$ cat config.mk
export PLATFORM = ihp-sg13g2
export DESIGN_NAME = adder_check_unit
export DESIGN_NICKNAME = d
export VERILOG_FILES = /design/src/rtl/adder_tb_pkg.sv /design/src/rtl/sat_counter.sv /design/src/rtl/adder_check_unit.sv
export SDC_FILE = /design/constraint.sdc
export NUM_CORES = 1
export LEC_CHECK = 0
export BUFFER_PORTS_ARGS = -buffer_cell sg13g2_buf_2
export CAP_MARGIN = 15
export CORE_ASPECT_RATIO = 0.7
export CORE_MARGIN = 20
export CORE_UTILIZATION = 49
export CTS_BUF_LIST = sg13g2_buf_4 sg13g2_buf_8 sg13g2_buf_16
export CTS_CLUSTER_DIAMETER = 150
export DETAILED_ROUTE_END_ITERATION = 8
export GPL_TIMING_DRIVEN = 1
export PLACE_DENSITY = 0.71
export SETUP_SLACK_MARGIN = 0.05
export SLEW_MARGIN = 20
export SYNTH_ARGS = -nofsm -noshare
export SYNTH_HDL_FRONTEND = slang
export SYNTH_SLANG_ARGS = --single-unit
$ cat constraint.sdc
create_clock -name clk -period 3.4 [get_ports clk]
set_clock_uncertainty 0.15 [all_clocks]
set_input_delay 0.51 -clock clk [delete_from_list [all_inputs] [get_ports clk]]
set_output_delay 0.51 -clock clk [all_outputs]
set_load 0.005 [all_outputs]
$ cat src/rtl/adder_tb_pkg.sv
// adder_tb_pkg: shared types and widths for the adder self-test checker
package adder_tb_pkg;
    localparam int ADDER_W = 32;
    typedef enum logic [1:0] {IDLE, RUN, DRAIN, DONE} chk_state_t;
endpackage

$ cat src/rtl/sat_counter.sv
// sat_counter: clearable up-counter that sticks at all-ones instead of wrapping
module sat_counter #(
    parameter int W = 16
) (
    input  logic         clk,
    input  logic         rst,
    input  logic         clr,
    input  logic         inc,
    output logic [W-1:0] q
);
    logic [W-1:0] r_q;
    always_ff @(posedge clk)
        if (rst || clr) r_q <= '0;
        else if (inc && r_q != '1) r_q <= r_q + W'(1);
    assign q = r_q;
endmodule

$ cat src/rtl/adder_check_unit.sv
// adder_check_unit: recomputes each adder result, counts pass/fail and keeps the first failing vector
module adder_check_unit
    import adder_tb_pkg::*;
#(
    parameter int WIDTH        = ADDER_W,
    parameter int CNT_W        = 16,
    parameter bit STOP_ON_FAIL = 1'b1
) (
    input  logic             clk,
    input  logic             rst,
    input  logic             start,
    input  logic [CNT_W-1:0] num_vec,
    input  logic             in_valid,
    output logic             in_ready,
    input  logic [WIDTH-1:0] a,
    input  logic [WIDTH-1:0] b,
    input  logic             cin,
    input  logic [WIDTH-1:0] y,
    input  logic             cout,
    output logic [CNT_W-1:0] pass_cnt,
    output logic [CNT_W-1:0] fail_cnt,
    output logic             err,
    output logic             done,
    output logic [WIDTH-1:0] fail_a,
    output logic [WIDTH-1:0] fail_b,
    output logic [WIDTH:0]   fail_got,
    output logic [WIDTH:0]   fail_exp
);
    chk_state_t       r_state, w_next;
    logic [CNT_W-1:0] r_rem;
    logic             r_stg_vld, r_stg_cin, r_err;
    logic [WIDTH-1:0] r_stg_a, r_stg_b, r_fail_a, r_fail_b;
    logic [WIDTH:0]   r_stg_got, r_fail_got, r_fail_exp;
    logic [WIDTH:0]   w_exp;
    logic             w_clr, w_acc, w_match, w_mis;

    assign w_clr   = start && (r_state == IDLE || r_state == DONE);
    assign w_acc   = in_valid && r_state == RUN;
    assign w_exp   = {1'b0, r_stg_a} + {1'b0, r_stg_b} + {{WIDTH{1'b0}}, r_stg_cin};
    assign w_match = w_exp == r_stg_got;
    assign w_mis   = r_stg_vld && !w_match;

    always_comb begin
        w_next = r_state;
        if (w_clr) w_next = num_vec != '0 ? RUN : DONE;
        else if (r_state == RUN && ((w_acc && r_rem == CNT_W'(1)) || (STOP_ON_FAIL && w_mis))) w_next = DRAIN;
        else if (r_state == DRAIN) w_next = DONE;
    end

    always_ff @(posedge clk)
        if (rst) begin
            r_state   <= IDLE;
            r_rem     <= '0;
            r_stg_vld <= 1'b0;
        end else begin
            r_state   <= w_next;
            r_stg_vld <= w_acc;
            if (w_clr) r_rem <= num_vec;
            else if (w_acc) r_rem <= r_rem - CNT_W'(1);
        end

    // Stage data needs no reset: it is only observed while r_stg_vld is set.
    always_ff @(posedge clk)
        if (w_acc) begin
            r_stg_a   <= a;
            r_stg_b   <= b;
            r_stg_cin <= cin;
            r_stg_got <= {cout, y};
        end

    always_ff @(posedge clk)
        if (rst || w_clr) begin
            r_err      <= 1'b0;
            r_fail_a   <= '0;
            r_fail_b   <= '0;
            r_fail_got <= '0;
            r_fail_exp <= '0;
        end else if (w_mis) begin
            r_err <= 1'b1;
            if (!r_err) begin
                r_fail_a   <= r_stg_a;
                r_fail_b   <= r_stg_b;
                r_fail_got <= r_stg_got;
                r_fail_exp <= w_exp;
            end
        end

    sat_counter #(.W(CNT_W)) u_pass (
        .clk(clk), .rst(rst), .clr(w_clr), .inc(r_stg_vld && w_match), .q(pass_cnt)
    );
    sat_counter #(.W(CNT_W)) u_fail (
        .clk(clk), .rst(rst), .clr(w_clr), .inc(w_mis), .q(fail_cnt)
    );

    assign in_ready = r_state == RUN;
    assign done     = r_state == DONE;
    assign err      = r_err;
    assign fail_a   = r_fail_a;
    assign fail_b   = r_fail_b;
    assign fail_got = r_fail_got;
    assign fail_exp = r_fail_exp;
endmodule

---- After elaboration in Yosys (flattened, before gate mapping) ----
Cells that the tools add are included.
operators by class
  bitwise logic cells ..................... 1
  equality and inequality tests ........... 7
  muxes and demuxes ....................... 6
  $add $sub $neg .......................... 5
  reductions and logical operators ........ 17
operators by type and width
  cell                                                count
  adder 32 x 32 -> 33 bit                             1
  adder 33 x 1 -> 33 bit                              1
  == test 33 bit                                      1
  adder 16 x 1 -> 16 bit, second input constant       2
  two-way mux 16 bit                                  2
  != test 16 bit, second input constant               2
  == test 16 x 1 -> 1 bit, second input constant      1
  nonzero test 16 bit                                 1
  subtractor 16 x 1 -> 16 bit, second input constant  1
  logical AND 1 bit                                   8
  two-way mux 2 bit                                   4
  == test 2 bit, second input constant                2
  logical OR 1 bit                                    3
  nonzero test 3 bit                                  1
  == test 2 x 1 -> 1 bit, second input constant       1
  logical NOT 2 bit                                   1
  AND reduction 2 bit                                 1
  nonzero test 2 bit                                  1
  logical NOT 1 bit                                   1
  inverter 1 bit                                      1
storage, ports and cells
  bits in registers ....................... 280
  output and inout bits ................... 165
  bits of input ports ..................... 118
  word-level logic and storage cells ...... 50

---- Logic depth before layout (Yosys ltp) ----
Gate-level depths: netlist (run 1).
  depth after elaboration ................. 9
  gate-level depth with buffers ........... 22
  gate-level depth less buffers ........... 12

---- Hierarchy ----
A second synthesis (run 1) with hierarchy kept.
second synthesis, totals
  cells, all modules ...................... 1,791
  area total of the unflattened synthesis .. 30,350.4 um^2
by module, submodules not included
  module            times used  sequential area each (um^2)  area each (um^2)  cells an instance
  adder_check_unit  1           12,149.2                     27,146.1          1,595
  sat_counter       2           783.8                        1,602.1           98

---- Worst setup path after synthesis (run 1) ----
Ideal clock, no wire load.
  path kind ............................... flip-flop to flip-flop
  from .................................... register r_stg_b[23]
  to ...................................... register r_fail_exp[14] (netlist: fail_exp[14])
  data arrival time ....................... 2,311 ps
  slack ................................... 817 ps
  path buffers ............................ 8
  stages on the path, launching flop included .. 21
  period minus slack after synthesis ...... 2,583 ps
  data required time ...................... 3,128 ps
  cells stage by stage .................... dfrbpq_1 -> buf_8 -> xor2_1 -> and4_1 -> buf_8 -> nand3_1 -> buf_4 -> nand2b_1 -> and4_1 -> a22oi_1 -> buf_4 -> or2_2 -> buf_8 -> a21o_1 -> and4_1 -> and4_1 -> buf_8 -> a21o_1 -> buf_4 -> buf_8 -> mux2_1
between the ends
  cells in the longest elaborated chain, start to end .. 6
ends and longest elaborated chain
  element                        RTL line                text
  start, declared                adder_check_unit.sv:32  logic [WIDTH-1:0] r_stg_a, r_stg_b, r_fail_a, r_fail_b;
  start signal, assigned         adder_check_unit.sv:66  r_stg_b <= b;
  adder 32 x 32 -> 33 bit        adder_check_unit.sv:39  assign w_exp = {1'b0, r_stg_a} + {1'b0, r_stg_b} + {{WIDTH{1'b0}}, r_stg_cin};
  adder 33 x 1 -> 33 bit         adder_check_unit.sv:39
  == test 33 bit                 adder_check_unit.sv:40  assign w_match = w_exp == r_stg_got;
  logical NOT 1 bit              adder_check_unit.sv:41  assign w_mis = r_stg_vld && !w_match;
  logical AND 1 bit              adder_check_unit.sv:41
  AND reduction 2 bit (no line)  --
  end signal, assigned           adder_check_unit.sv:84  r_fail_exp <= w_exp;
  end, declared                  adder_check_unit.sv:33  logic [WIDTH:0] r_stg_got, r_fail_got, r_fail_exp;
No other way between the ends.
A chain may end at the register's enable or synchronous reset.

---- Worst setup path after layout (run 1) ----
  from .................................... register r_stg_b[2]
  to ...................................... register u_fail.r_q[14] (netlist: u_fail.q[14])
between the ends
  cells in the longest elaborated chain, start to end .. 6
ends and longest elaborated chain
  element                  RTL line                text
  adder 32 x 32 -> 33 bit  adder_check_unit.sv:39
  adder 33 x 1 -> 33 bit   adder_check_unit.sv:39
  == test 33 bit           adder_check_unit.sv:40
  logical NOT 1 bit        adder_check_unit.sv:41
  logical AND 1 bit        adder_check_unit.sv:41
  logical AND 1 bit        sat_counter.sv:14       else if (inc && r_q != '1) r_q <= r_q + W'(1);
  end signal, assigned     sat_counter.sv:14
  end, declared            sat_counter.sv:11       logic [W-1:0] r_q;
No other way between the ends.

==> tab_implementation.tex, run 1 <==
\begin{tabular}{lr}
\hline
Metric & Value \\
\hline
\multicolumn{2}{l}{\textbf{Status}} \\
\quad Status & finished clean \\
\multicolumn{2}{l}{\textbf{CTS}} \\
\quad Clock sink count & 280 \\
\quad Htree depth & 3 \\
\quad Clock Tree Buf Depth & 3 \\
\quad Buffer type at the clock tree root & sg13g2\_buf\_16 \\
\quad Hold-fix buffers at CTS & 0 \\
\quad Clock transition at the register clock pins on the worst setup and hold paths after CTS & 20 ps \\
\quad Worst-skew pair later-pin latency & 270 ps \\
\quad TritonCTS clock tree & done \\
\quad TritonCTS Buffers & 44 \\
\multicolumn{2}{l}{\textbf{Place}} \\
\quad Pre-CTS worst setup slack & 125 ps \\
\quad Detailed placer's ending HPWL & 58.3 mm \\
\quad RePlAce Congestion & 0.573 \\
\quad Placed Cells & 2295 \\
\quad Port Buffers & 282 \\
\multicolumn{2}{l}{\textbf{Timing}} \\
\quad Pins Over Slew Limit & 0 \\
\quad Setup TNS & 0 ps \\
\quad Period utilization & 91.6\% \\
\quad Actual transition at the worst max-transition pin & 445 ps \\
\quad Rel. slew slack & 82.2\% \\
\quad Hold violation total from the final report & 0 \\
\quad Final critical-path required period & 3120 ps \\
\quad Post-route worst setup slack & 284 ps \\
\quad Pins over their fanout limit & 0 \\
\quad Min Hold Slack & 152 ps \\
\quad Count of final setup violators & 0 \\
\quad Unrepaired setup endpoints after global routing & yes \\
\quad Peak Freq & 0.321 GHz \\
\multicolumn{2}{l}{\textbf{Logic synthesis}} \\
\quad Cell types occupying the most area after synthesis & sg13g2\_dfrbpq\_1 (44\%), sg13g2\_mux2\_1 (15\%), sg13g2\_and2\_1 (8.8\%) \\
\quad Count of synthesis-stage warnings from yosys & 1 \\
\quad Synth area leader & sg13g2\_dfrbpq\_1 \\
\quad Area share of the largest cell type after synthesis & 44.3\% \\
\quad Count of different cell masters after synthesis & 40 \\
\quad Syn Std Cell Area & 0.0310 mm² \\
\quad Synth Flop Type & sg13g2\_dfrbpq\_1 \\
\quad Number of instances in the synthesized netlist & 1822 \\
\quad Seq cells post-synth & 280 \\
\quad Portion of the post-synthesis area used by sequential elements & 44.3\% \\
\quad Syn\_area\_per\_cell & 17.0 µm² \\
\multicolumn{2}{l}{\textbf{Drt}} \\
\quad Drt drc & 0 \\
\quad Detailed Route Iter0 Violations & 714 \\
\quad Via count normalized by instance count & 5.71 \\
\quad Iteration count of the initial detailed-routing pass & 4 \\
\quad Post-detailed-route count of antenna-violating nets & 0 \\
\quad WL/cell & 29.7 µm \\
\quad Total Routed Length & 70.4 mm \\
\quad Routed vias & 13500 \\
\multicolumn{2}{l}{\textbf{Critical path}} \\
\quad Crit path launch type & register \\
\quad Worst reg-to-reg setup slack & 280 ps \\
\quad Maximum fanout along the worst path & 8 \\
\quad Buffers \& Inverters on Critical Path & 3 \\
\quad Signal arrival time at the worst endpoint & 3090 ps \\
\quad Critical path class & register to register \\
\quad CP Data Required Time & 3370 ps \\
\quad Delay of the slowest cell on the worst path & 300 ps \\
\quad Critical-path cell with the highest stage delay & sg13g2\_dfrbpq\_1 \\
\quad Largest delay contributor family on the critical path & simple AND/OR/NAND/NOR gates \\
\quad Cell chain of the critical path & nor2\_2, nor3\_2, a221oi\_1, a21oi\_1, a21oi\_1, o21ai\_1, xor2\_1, xnor2\_1, nor4\_1, and3\_2, buf\_1, buf\_1, buf\_1, a21oi\_1, nor4\_1 \\
\quad Capturing element type of the critical path & register \\
\multicolumn{2}{l}{\textbf{Global route}} \\
\quad Via count of the first global-routing pass & 14300 \\
\quad GRT Overall Usage & 10.5\% \\
\quad GRT Residual Overflow & 0 \\
\quad Global-route wire length before repair & 104 mm \\
\quad Initial antenna violation count & 0 \\
\quad Largest net degree at the start of global routing & 9 \\
\multicolumn{2}{l}{\textbf{Power}} \\
\quad Switching Power & 0.00489 W \\
\quad Logic pwr share & 37.0\% \\
\quad Clock network power share & 21.1\% \\
\quad Power Dens Cells & 403 mW/mm² \\
\quad Overall Power & 0.0148 W \\
\quad Pint & 0.00992 W \\
\quad Switching Fraction & 33.0\% \\
\quad Seq pwr share & 41.9\% \\
\quad Static leakage power & 1750 nW \\
\quad Worst voltage drop across the vdd grid & 7690 µV \\
\multicolumn{2}{l}{\textbf{Job}} \\
\quad Maximum capacitance violations & 0 \\
\multicolumn{2}{l}{\textbf{Floorplanning}} \\
\quad Area enclosed by the die boundary & 0.0853 mm² \\
\quad Area of the core & 0.0612 mm² \\
\quad Boundary Pins & 283 \\
\quad Starting Density & 50.6\% \\
\quad Tap cells & 0 \\
\quad Site row count & 54 \\
\quad Die W & 341 µm \\
\quad Die height & 250 µm \\
\multicolumn{2}{l}{\textbf{Cells and area}} \\
\quad Syn-to-layout area delta & 18.5\% \\
\quad Ant. Diodes & 0 \\
\quad Number of cells in the finished layout apart from fillers & 2368 \\
\quad Share of cells above drive strength 1 & 16.1\% \\
\quad Nets@finish & 2483 \\
\multicolumn{2}{l}{\textbf{Hold path}} \\
\quad Worst min-delay path category & register to register \\
\hline
\end{tabular}
cells in the final DEF (no fill, tap or decap), drive strengths merged:
cell type and n:
a21o 11, a21oi 74, a221oi 16, a22oi 29, and2 301, and3 9
and4 11, buf 483, dfrbpq 280, inv 22, mux2 254, nand2 63
nand2b 15, nand3 48, nand3b 9, nand4 29, nor2 148, nor2b 10
nor3 38, nor4 17, o21ai 79, or2 29, or3 5, or4 6
tiehi 280, xnor2 59, xor2 43
synth_stat cells, drive strengths merged (6+ instances only):
master,number
and2,301
dfrbpq,280
mux2,254
buf,216
nor2,148
o21ai,79
a21oi,74
nand2,63
xnor2,59
nand3,48
xor2,43
nor3,38
a22oi,29
nand4,29
or2,29
inv,22
nor4,17
a221oi,16
nand2b,15
a21o,11
and4,11
nor2b,10
and3,9
nand3b,9
or4,6
what timing repair did:
action	CTS	global route
setup buffers	0	24
resized for setup	0	1
endpoints found under the setup margin	0	155
final cells by class:
class | instances | area [µm²]
Inverter | 22 | 120
Timing Repair Buffer | 434 | 3780
Fill cell | 3261 | 24500
Multi-Input combinational cell | 1303 | 14800
Tie cell | 280 | 2030
Clock buffer | 49 | 2220
Sequential cell | 280 | 13700
state kept, by name (all words and copies together) (netlist names):
| register | cells |
|---|---|
| r_stg_cin | 1 |
| fail_exp | 33 |
| r_stg_a | 32 |
| r_rem | 16 |
| r_stg_vld | 1 |
| err | 1 |
| u_fail.q | 16 |
| fail_b | 32 |
| r_state | 2 |
| r_stg_got | 33 |
| fail_a | 32 |
| fail_got | 33 |
| u_pass.q | 16 |
| r_stg_b | 32 |
power by group through the flow:
stage          logic (W)  clock network [W]  registers [W]
2_1_floorplan    0.00477                  0        0.00561
3_3_place_gp     0.00511                  0        0.00623
3_5_place_dp     0.00519                  0        0.00625
4_1_cts          0.00521            0.00314        0.00622
5_1_grt          0.00595            0.00326        0.00632
6_report         0.00548            0.00312        0.00621
stage by stage:
stage / util [%] / area [µm²]
finish: 59.9 / 36700
global route: 59.9 / 36700
CTS: 59.6 / 36500
detailed placement: 55.9 / 34300
global placement: 55.9 / 34300
floorplan: - / 33000
layer usage:
layer | wire, µm | global-route usage [%] | up-vias
Metal1 | - | - | 7126
Metal4 | 1510 | 0.197 | 6
Metal2 | 32200 | 21.9 | 6138
Metal5 | 52 | 0 | -
Metal3 | 36700 | 20.1 | 252
kinds of logic after synthesis:
logic type	synth area share [%]
multiplexers	14.9
AO/OA/AOI/OAI	6.77
XOR/XNOR	4.78
AND/OR/NAND/NOR	21.4
flip-flops	44.3
buffers and inverters	7.83
other	0.0234
tightest hold or removal path: stages, from the launching register on:
cell and delay, ps:
sg13g2_dfrbpq_1 170, sg13g2_nand3_1 40, sg13g2_a21oi_1 50
worst paths after layout:
check,end,startpoint,cells past startpoint
worst min register to register,r_rem[3],r_rem[3],2
worst min-delay path,r_rem[3],r_rem[3],2
worst max register to register,u_fail.q[14],r_stg_b[2],15
worst max-delay path,u_fail.q[14],r_stg_b[2],15
(Power assumes the default switching activity.)
==> run 2, diff against run 1 <==
==> constraint.sdc (replaced) <==
create_clock -name clk -period 3.07 [get_ports clk]
set_clock_uncertainty 0.15 [all_clocks]
set_input_delay 0.4605 -clock clk [delete_from_list [all_inputs] [get_ports clk]]
set_output_delay 0.4605 -clock clk [all_outputs]
set_load 0.1 [all_outputs]
==> run 2 against run 1 <==
Combinational power increased by 24%. Global-route usage grew 0.14 points. Register-to-register slack got worse by 170 ps. Non-clock buffer count rose by 49. Sequential cell count stayed put. Wire length grew 1.7%. Die area stayed put. Largest power group unchanged. Highest routed layer unchanged.
==> tab_implementation.tex, run 2 (synthesis gave the netlist of run 1 again) <==
\begin{tabular}{lr}
\hline
Metric & Value \\
\hline
\multicolumn{2}{l}{\textbf{Floorplanning}} \\
\quad Die height & 250 µm \\
\quad Boundary Pins & 283 \\
\quad Tap cells & 0 \\
\quad Area enclosed by the die boundary & 0.0853 mm² \\
\quad Area of the core & 0.0612 mm² \\
\quad Die W & 341 µm \\
\quad Site row count & 54 \\
\quad Starting Density & 50.6\% \\
\multicolumn{2}{l}{\textbf{Power}} \\
\quad Switching Power & 0.00592 W \\
\quad Logic pwr share & 39.7\% \\
\quad Pint & 0.0112 W \\
\quad Clock network power share & 20.2\% \\
\quad Switching Fraction & 34.6\% \\
\quad Worst voltage drop across the vdd grid & 8400 µV \\
\quad Seq pwr share & 40.1\% \\
\quad Static leakage power & 1740 nW \\
\quad Power Dens Cells & 460 mW/mm² \\
\multicolumn{2}{l}{\textbf{Timing}} \\
\quad Setup TNS & 0 ps \\
\quad Count of final setup violators & 0 \\
\quad Pins Over Slew Limit & 0 \\
\quad Peak Freq & 0.339 GHz \\
\quad Unrepaired setup endpoints after global routing & yes \\
\quad Period utilization & 96.1\% \\
\quad Rel. slew slack & 78.9\% \\
\quad Min Hold Slack & 151 ps \\
\quad Final critical-path required period & 2950 ps \\
\quad Actual transition at the worst max-transition pin & 528 ps \\
\quad Pins over their fanout limit & 0 \\
\quad Hold violation total from the final report & 0 \\
\multicolumn{2}{l}{\textbf{Critical path}} \\
\quad Maximum fanout along the worst path & 8 \\
\quad CP Data Required Time & 3070 ps \\
\quad Largest delay contributor family on the critical path & simple AND/OR/NAND/NOR gates \\
\quad Buffers \& Inverters on Critical Path & 3 \\
\quad Most frequent CP cell & sg13g2\_nand4\_1 \\
\quad Signal arrival time at the worst endpoint & 2950 ps \\
\quad Capturing element type of the critical path & register \\
\quad Critical-path cell with the highest stage delay & sg13g2\_or4\_1 \\
\quad Cell chain of the critical path & xnor2\_1, buf\_1, or4\_1, a221oi\_1, nand4\_1, nor4\_2, nand4\_1, nor4\_2, nand4\_1, buf\_4, buf\_2, nor3\_1, mux2\_1 \\
\quad Crit path launch type & register \\
\quad Delay of the slowest cell on the worst path & 290 ps \\
\quad Critical path class & register to register \\
\multicolumn{2}{l}{\textbf{Cells and area}} \\
\quad Sequential cell area in the final layout & 0.0137 mm² \\
\quad Share of cells above drive strength 1 & 17.0\% \\
\quad Area used by multi-input combinational logic & 0.0149 mm² \\
\quad Layout fillers & 3196 \\
\quad Ant. Diodes & 0 \\
\quad Post-Layout Inst Area & 0.0372 mm² \\
\quad Leading cell types in the layout, fill and taps excluded & sg13g2\_buf\_2 (308), sg13g2\_and2\_1 (300), sg13g2\_tiehi (280) \\
\quad Syn-to-layout area delta & 20.1\% \\
\quad Nets@finish & 2532 \\
\quad Commonest non-fill, non-tap cell in the layout & sg13g2\_buf\_2 \\
\multicolumn{2}{l}{\textbf{CTS}} \\
\quad TritonCTS clock tree & done \\
\quad TritonCTS Buffers & 44 \\
\quad Worst-skew pair later-pin latency & 270 ps \\
\quad Clock transition at the register clock pins on the worst setup and hold paths after CTS & 20 ps \\
\quad Hold-fix buffers at CTS & 0 \\
\quad Clock sink count & 280 \\
\quad Htree depth & 3 \\
\quad Buffer type at the clock tree root & sg13g2\_buf\_16 \\
\quad Clock Tree Buf Depth & 3 \\
\multicolumn{2}{l}{\textbf{Place}} \\
\quad Port Buffers & 282 \\
\quad RePlAce Congestion & 0.568 \\
\quad Detailed placer's ending HPWL & 59.1 mm \\
\quad Area post-placement & 0.0345 mm² \\
\multicolumn{2}{l}{\textbf{Drt}} \\
\quad WL/cell & 29.6 µm \\
\quad Routed vias & 13800 \\
\quad Post-detailed-route count of antenna-violating nets & 0 \\
\quad Drt drc & 0 \\
\quad Via count normalized by instance count & 5.72 \\
\quad Detailed Route Iter0 Violations & 722 \\
\quad Iteration count of the initial detailed-routing pass & 7 \\
\quad Total Routed Length & 71.6 mm \\
\multicolumn{2}{l}{\textbf{Status}} \\
\quad Status & finished clean \\
\multicolumn{2}{l}{\textbf{Global route}} \\
\quad Global-route wire length before repair & 105 mm \\
\quad GRT Residual Overflow & 0 \\
\quad Via count of the first global-routing pass & 14500 \\
\quad GRT Overall Usage & 10.7\% \\
\quad Initial antenna violation count & 0 \\
\quad Largest net degree at the start of global routing & 9 \\
\multicolumn{2}{l}{\textbf{Job}} \\
\quad Maximum capacitance violations & 0 \\
\multicolumn{2}{l}{\textbf{Hold path}} \\
\quad Worst min-delay path category & register to register \\
\hline
\end{tabular}
==> run 2: worst register-to-register path, stage delays in order (launching register included) <==
cell and delay [ps]:
sg13g2_dfrbpq_1 270, sg13g2_xnor2_1 140, sg13g2_buf_1 140, sg13g2_or4_1 290, sg13g2_a221oi_1 280, sg13g2_nand4_1 190
sg13g2_nor4_2 200, sg13g2_nand4_1 180, sg13g2_nor4_2 150, sg13g2_nand4_1 230, sg13g2_buf_4 160, sg13g2_buf_2 120
sg13g2_nor3_1 140, sg13g2_mux2_1 190
==> run 2: worst paths after layout <==
check                                 start     endpoint  slack (ps)  cells after the start
worst max-delay path            r_stg_a[13]  u_pass.q[6]         120                     13
worst min register to register     r_rem[3]     r_rem[3]         150                      2
worst max register to register  r_stg_a[13]  u_pass.q[6]         120                     13
worst min-delay path               r_rem[3]     r_rem[3]         150                      2
==> run 2: metrics by stage <==
stage	worst slack, ps	power, W	std cells	util [%]
floorplan	487	0.0119	2101	-
global placement	23.0	0.0131	2330	56.4
global route	-10.9	0.0179	2417	60.8
CTS	58.3	0.0167	2382	60.1
finish	119	0.0171	2417	60.8
detailed placement	-37.2	0.0132	2330	56.4
==> run 2: cell type report <==
type / count / area share (%)
flip-flops and latches: 280 / 36.9
repair buffers: 483 / 11.3
tie cells: 280 / 5.46
multi-input cells: 1303 / 40.1
inverters: 22 / 0.322
clock buffers: 49 / 5.97
==> run 2: per-layer routing <==
| layer | part of all wire (%) | up-vias | GRT usage (%) | wire [µm] |
|---|---|---|---|---|
| Metal5 | 0.085 | - | 0 | 61 |
| Metal4 | 2.2 | 8 | 0.0757 | 1580 |
| Metal3 | 52 | 307 | 20.3 | 37000 |
| Metal2 | 46 | 6266 | 22.5 | 33000 |
| Metal1 | - | 7233 | - | - |
==> run 2: power groups by stage <==
stage	combinational [W]	clock, W	sequential (W)
after floorplan	0.00530	0	0.00657
after global placement	0.00622	0	0.00685
after detailed placement	0.00629	0	0.00689
after CTS	0.00638	0.00348	0.00686
after global routing	0.00734	0.00363	0.00698
final	0.00679	0.00345	0.00686
==> run 2: timing repair <==
action,4_1_cts,5_1_grt
gates cloned,0,0
endpoints found under the setup margin,117,156
pin swaps,2,33
resized for setup,2,37
setup buffers,3,35
endpoints found under the hold margin,0,0
==> run 3, diff against run 2 <==
ABC_AREA = 1   (was not set)
PLACE_DENSITY = 0.73   (was 0.71)
==> run 3 against run 2 <==
The flow now finishes with violations (setup timing). Global-route usage is 0.16 points lower. Cell area is 5.9% lower. Hold slack worse by 13 ps. Non-clock buffer count is 72 higher. Power is 29% lower. Sequential share of layout area is 2.3 points higher. Die area is 14% lower. First-iteration DRC count is 17% lower.
==> tab_implementation.tex, run 3 <==
\begin{tabular}{lr}
\hline
Metric & Value \\
\hline
\multicolumn{2}{l}{\textbf{Logic synthesis}} \\
\quad Number of instances in the synthesized netlist & 1623 \\
\quad Synth Flop Type & sg13g2\_dfrbpq\_1 \\
\quad Area share of the largest cell type after synthesis & 53.0\% \\
\quad Syn Std Cell Area & 0.0259 mm² \\
\quad Seq cells post-synth & 280 \\
\quad Count of different cell masters after synthesis & 35 \\
\quad Syn\_area\_per\_cell & 16.0 µm² \\
\quad Synth area leader & sg13g2\_dfrbpq\_1 \\
\quad Most instantiated library cell after synthesis & sg13g2\_a21oi\_1 \\
\quad Most frequent cells after synthesis & sg13g2\_a21oi\_1 (283), sg13g2\_dfrbpq\_1 (280), sg13g2\_nor2\_1 (206), sg13g2\_inv\_1 (200), sg13g2\_nand2\_1 (174) \\
\quad Portion of the post-synthesis area used by sequential elements & 53.0\% \\
\quad Count of synthesis-stage warnings from yosys & 1 \\
\quad Cell types occupying the most area after synthesis & sg13g2\_dfrbpq\_1 (53\%), sg13g2\_a21oi\_1 (9.9\%), sg13g2\_nor2\_1 (5.8\%) \\
\multicolumn{2}{l}{\textbf{Place}} \\
\quad RePlAce Congestion & 0.543 \\
\quad Port Buffers & 282 \\
\quad Area post-placement & 0.0313 mm² \\
\quad Pre-CTS worst setup slack & -432 ps \\
\quad Detailed placer's ending HPWL & 48.8 mm \\
\multicolumn{2}{l}{\textbf{Drt}} \\
\quad Metal3 Routed Length & 28.4 mm \\
\quad Wire length on Metal2 & 30.7 mm \\
\quad Post-detailed-route count of antenna-violating nets & 0 \\
\quad Routed vias & 12700 \\
\quad WL/cell & 24.8 µm \\
\quad Iteration count of the initial detailed-routing pass & 4 \\
\quad Via count normalized by instance count & 5.22 \\
\quad Total Routed Length & 60.3 mm \\
\quad Drt drc & 0 \\
\quad Metal4 WL post-DR & 1.20 mm \\
\quad Detailed Route Iter0 Violations & 601 \\
\multicolumn{2}{l}{\textbf{Critical path}} \\
\quad Critical-path cell with the highest stage delay & sg13g2\_dfrbpq\_2 \\
\quad Most frequent CP cell & sg13g2\_nand2\_2 \\
\quad Maximum fanout along the worst path & 7 \\
\quad Beginning of the worst register-to-register path & r\_stg\_cin \\
\quad Capturing element type of the critical path & register \\
\quad Worst reg-to-reg setup slack & -420 ps \\
\quad Critical path class & register to register \\
\quad Reg2reg path depth & 41 \\
\quad Signal arrival time at the worst endpoint & 3520 ps \\
\quad Delay of the slowest cell on the worst path & 210 ps \\
\quad Endpoint of the lowest-slack register-to-register path & fail\_a[17] \\
\quad Crit path launch type & register \\
\quad CP Data Required Time & 3100 ps \\
\multicolumn{2}{l}{\textbf{Hold path}} \\
\quad Count of cells along the worst hold path & 2 \\
\quad Worst min-delay path category & register to register \\
\quad Hold path startpoint & fail\_exp[19] \\
\quad Worst Hold Path EP & fail\_exp[19] \\
\multicolumn{2}{l}{\textbf{Cells and area}} \\
\quad Share of cells above drive strength 1 & 24.4\% \\
\quad Syn-to-layout area delta & 35.2\% \\
\quad Post-Layout Inst Area & 0.0350 mm² \\
\quad Nets@finish & 2546 \\
\quad Final core utilization & 67.5\% \\
\quad Leading cell types in the layout, fill and taps excluded & sg13g2\_buf\_2 (305), sg13g2\_tiehi (280), sg13g2\_dfrbpq\_1 (277) \\
\quad Ant. Diodes & 0 \\
\quad Commonest non-fill, non-tap cell in the layout & sg13g2\_buf\_2 \\
\multicolumn{2}{l}{\textbf{Timing}} \\
\quad Pins over their fanout limit & 0 \\
\quad Period utilization & 114\% \\
\quad Pins Over Slew Limit & 0 \\
\quad Final critical-path required period & 3490 ps \\
\quad Actual transition at the worst max-transition pin & 635 ps \\
\quad Hold violation total from the final report & 0 \\
\quad Unrepaired setup endpoints after global routing & yes \\
\quad Setup TNS & -57380 ps \\
\quad Post-route worst setup slack & -420 ps \\
\quad Count of final setup violators & 165 \\
\quad Rel. slew slack & 74.7\% \\
\quad Peak Freq & 0.287 GHz \\
\multicolumn{2}{l}{\textbf{Floorplanning}} \\
\quad Tap cells & 0 \\
\quad Die height & 232 µm \\
\quad Boundary Pins & 283 \\
\quad Die W & 315 µm \\
\quad Site row count & 50 \\
\quad Area of the core & 0.0519 mm² \\
\quad Area enclosed by the die boundary & 0.0731 mm² \\
\quad Starting Density & 49.9\% \\
\multicolumn{2}{l}{\textbf{CTS}} \\
\quad Clock sink count & 280 \\
\quad TritonCTS clock tree & done \\
\quad Buffer type at the clock tree root & sg13g2\_buf\_8 \\
\quad Clock transition at the register clock pins on the worst setup and hold paths after CTS & 30 ps \\
\quad Worst-skew pair later-pin latency & 310 ps \\
\quad Clock Tree Buf Depth & 3 \\
\quad TritonCTS Buffers & 44 \\
\quad Htree depth & 3 \\
\multicolumn{2}{l}{\textbf{Power}} \\
\quad Power Dens Cells & 348 mW/mm² \\
\quad Overall Power & 0.0122 W \\
\quad Static leakage power & 1310 nW \\
\quad Worst voltage drop across the vdd grid & 7320 µV \\
\multicolumn{2}{l}{\textbf{Global route}} \\
\quad Via count of the first global-routing pass & 13300 \\
\quad Global-route wire length before repair & 90.3 mm \\
\quad GRT Overall Usage & 10.5\% \\
\quad Largest net degree at the start of global routing & 9 \\
\quad GRT Residual Overflow & 0 \\
\quad Initial antenna violation count & 0 \\
\multicolumn{2}{l}{\textbf{Status}} \\
\quad Violations in the final reports & setup timing \\
\quad Status & complete, but fails checks \\
\multicolumn{2}{l}{\textbf{Job}} \\
\quad Maximum capacitance violations & 0 \\
\hline
\end{tabular}
==> run 3: cell types whose count changed after synthesis, moves of 96 or more <==
cell | before | now
sg13g2_a21oi_1 | 70 | 283
sg13g2_and2_1 | 301 | 7
sg13g2_buf_1 | 126 | 30
sg13g2_inv_1 | 22 | 200
sg13g2_mux2_1 | 254 | 0
sg13g2_nand2_1 | 60 | 174
==> run 3: final cells by class <==
cell class              instances  area [µm²]
multi-input cells            1062        9860
clock buffers                  49        2030
fillers                      2515       16900
tie cells                     280        2030
flip-flops and latches        280       13700
repair buffers                555        6200
inverters                     205        1180
==> run 3: cells by family (layout without fill, tap and decap cells) <==
| logic type | after synthesis | in the layout | share of synthesized area (%) |
|---|---|---|---|
| other | 1 | 280 | 0.0280 |
| buffers and inverters | 280 | 809 | 10.3 |
| DFF | 280 | 280 | 53.0 |
| and+or+nand+nor | 560 | 560 | 17.8 |
| AOI/OAI and AO/OA | 448 | 448 | 15.9 |
| xor gates and xnor gates | 54 | 54 | 3.03 |
==> run 3: worst max-delay path by stage <==
stage               cells past startpoint  slack (ps)        from            to
floorplan                              40         100   r_stg_cin   fail_exp[3]
global placement                       43        -350   r_stg_cin    fail_b[10]
detailed placement                     39        -430   r_stg_cin    fail_b[13]
CTS                                    40        -370  r_stg_a[0]  fail_exp[26]
global route                           44        -670  r_stg_a[0]    fail_a[17]
finish                                 41        -420   r_stg_cin    fail_a[17]
==> run 3: what timing repair did <==
action / 4_1_cts / 5_1_grt
setup buffers: 34 / 17
hold buffers: 0 / 0
pin swaps: 47 / 58
setup endpoints to repair: 165 / 165
gates resized for setup: 128 / 60
==> run 3: layer usage <==
metal   track usage (%)  share of wire, %  vias up
Metal2             24.0                51     5632
Metal1                -                 -     6838
Metal5                0             0.030        -
Metal4           0.0871               2.0        4
Metal3             18.5                47      205
==> run 3: critical path, delay by kind of cell, from the launching register on <==
family	cells	cell delay [ps]
AO/OA/AOI/OAI	3	250
XOR/XNOR	2	210
buffers and inverters	8	680
flip-flops	1	210
AND/OR/NAND/NOR	28	1870
==> run 3: power breakdown <==
| part | total [W] | internal [W] | switching [W] |
|---|---|---|---|
| registers | 0.00573 | 0.00553 | 0.000199 |
| clock network | 0.00318 | 0.00210 | 0.00108 |
| logic | 0.00328 | 0.00126 | 0.00202 |
==> run 3: stage by stage <==
stage / instances / hold slack (ps)
after floorplan: 1902 / 138
after global placement: 2345 / 131
after detailed placement: 2345 / 132
after CTS: 2421 / 133
after global routing: 2431 / 140
final: 2431 / 138
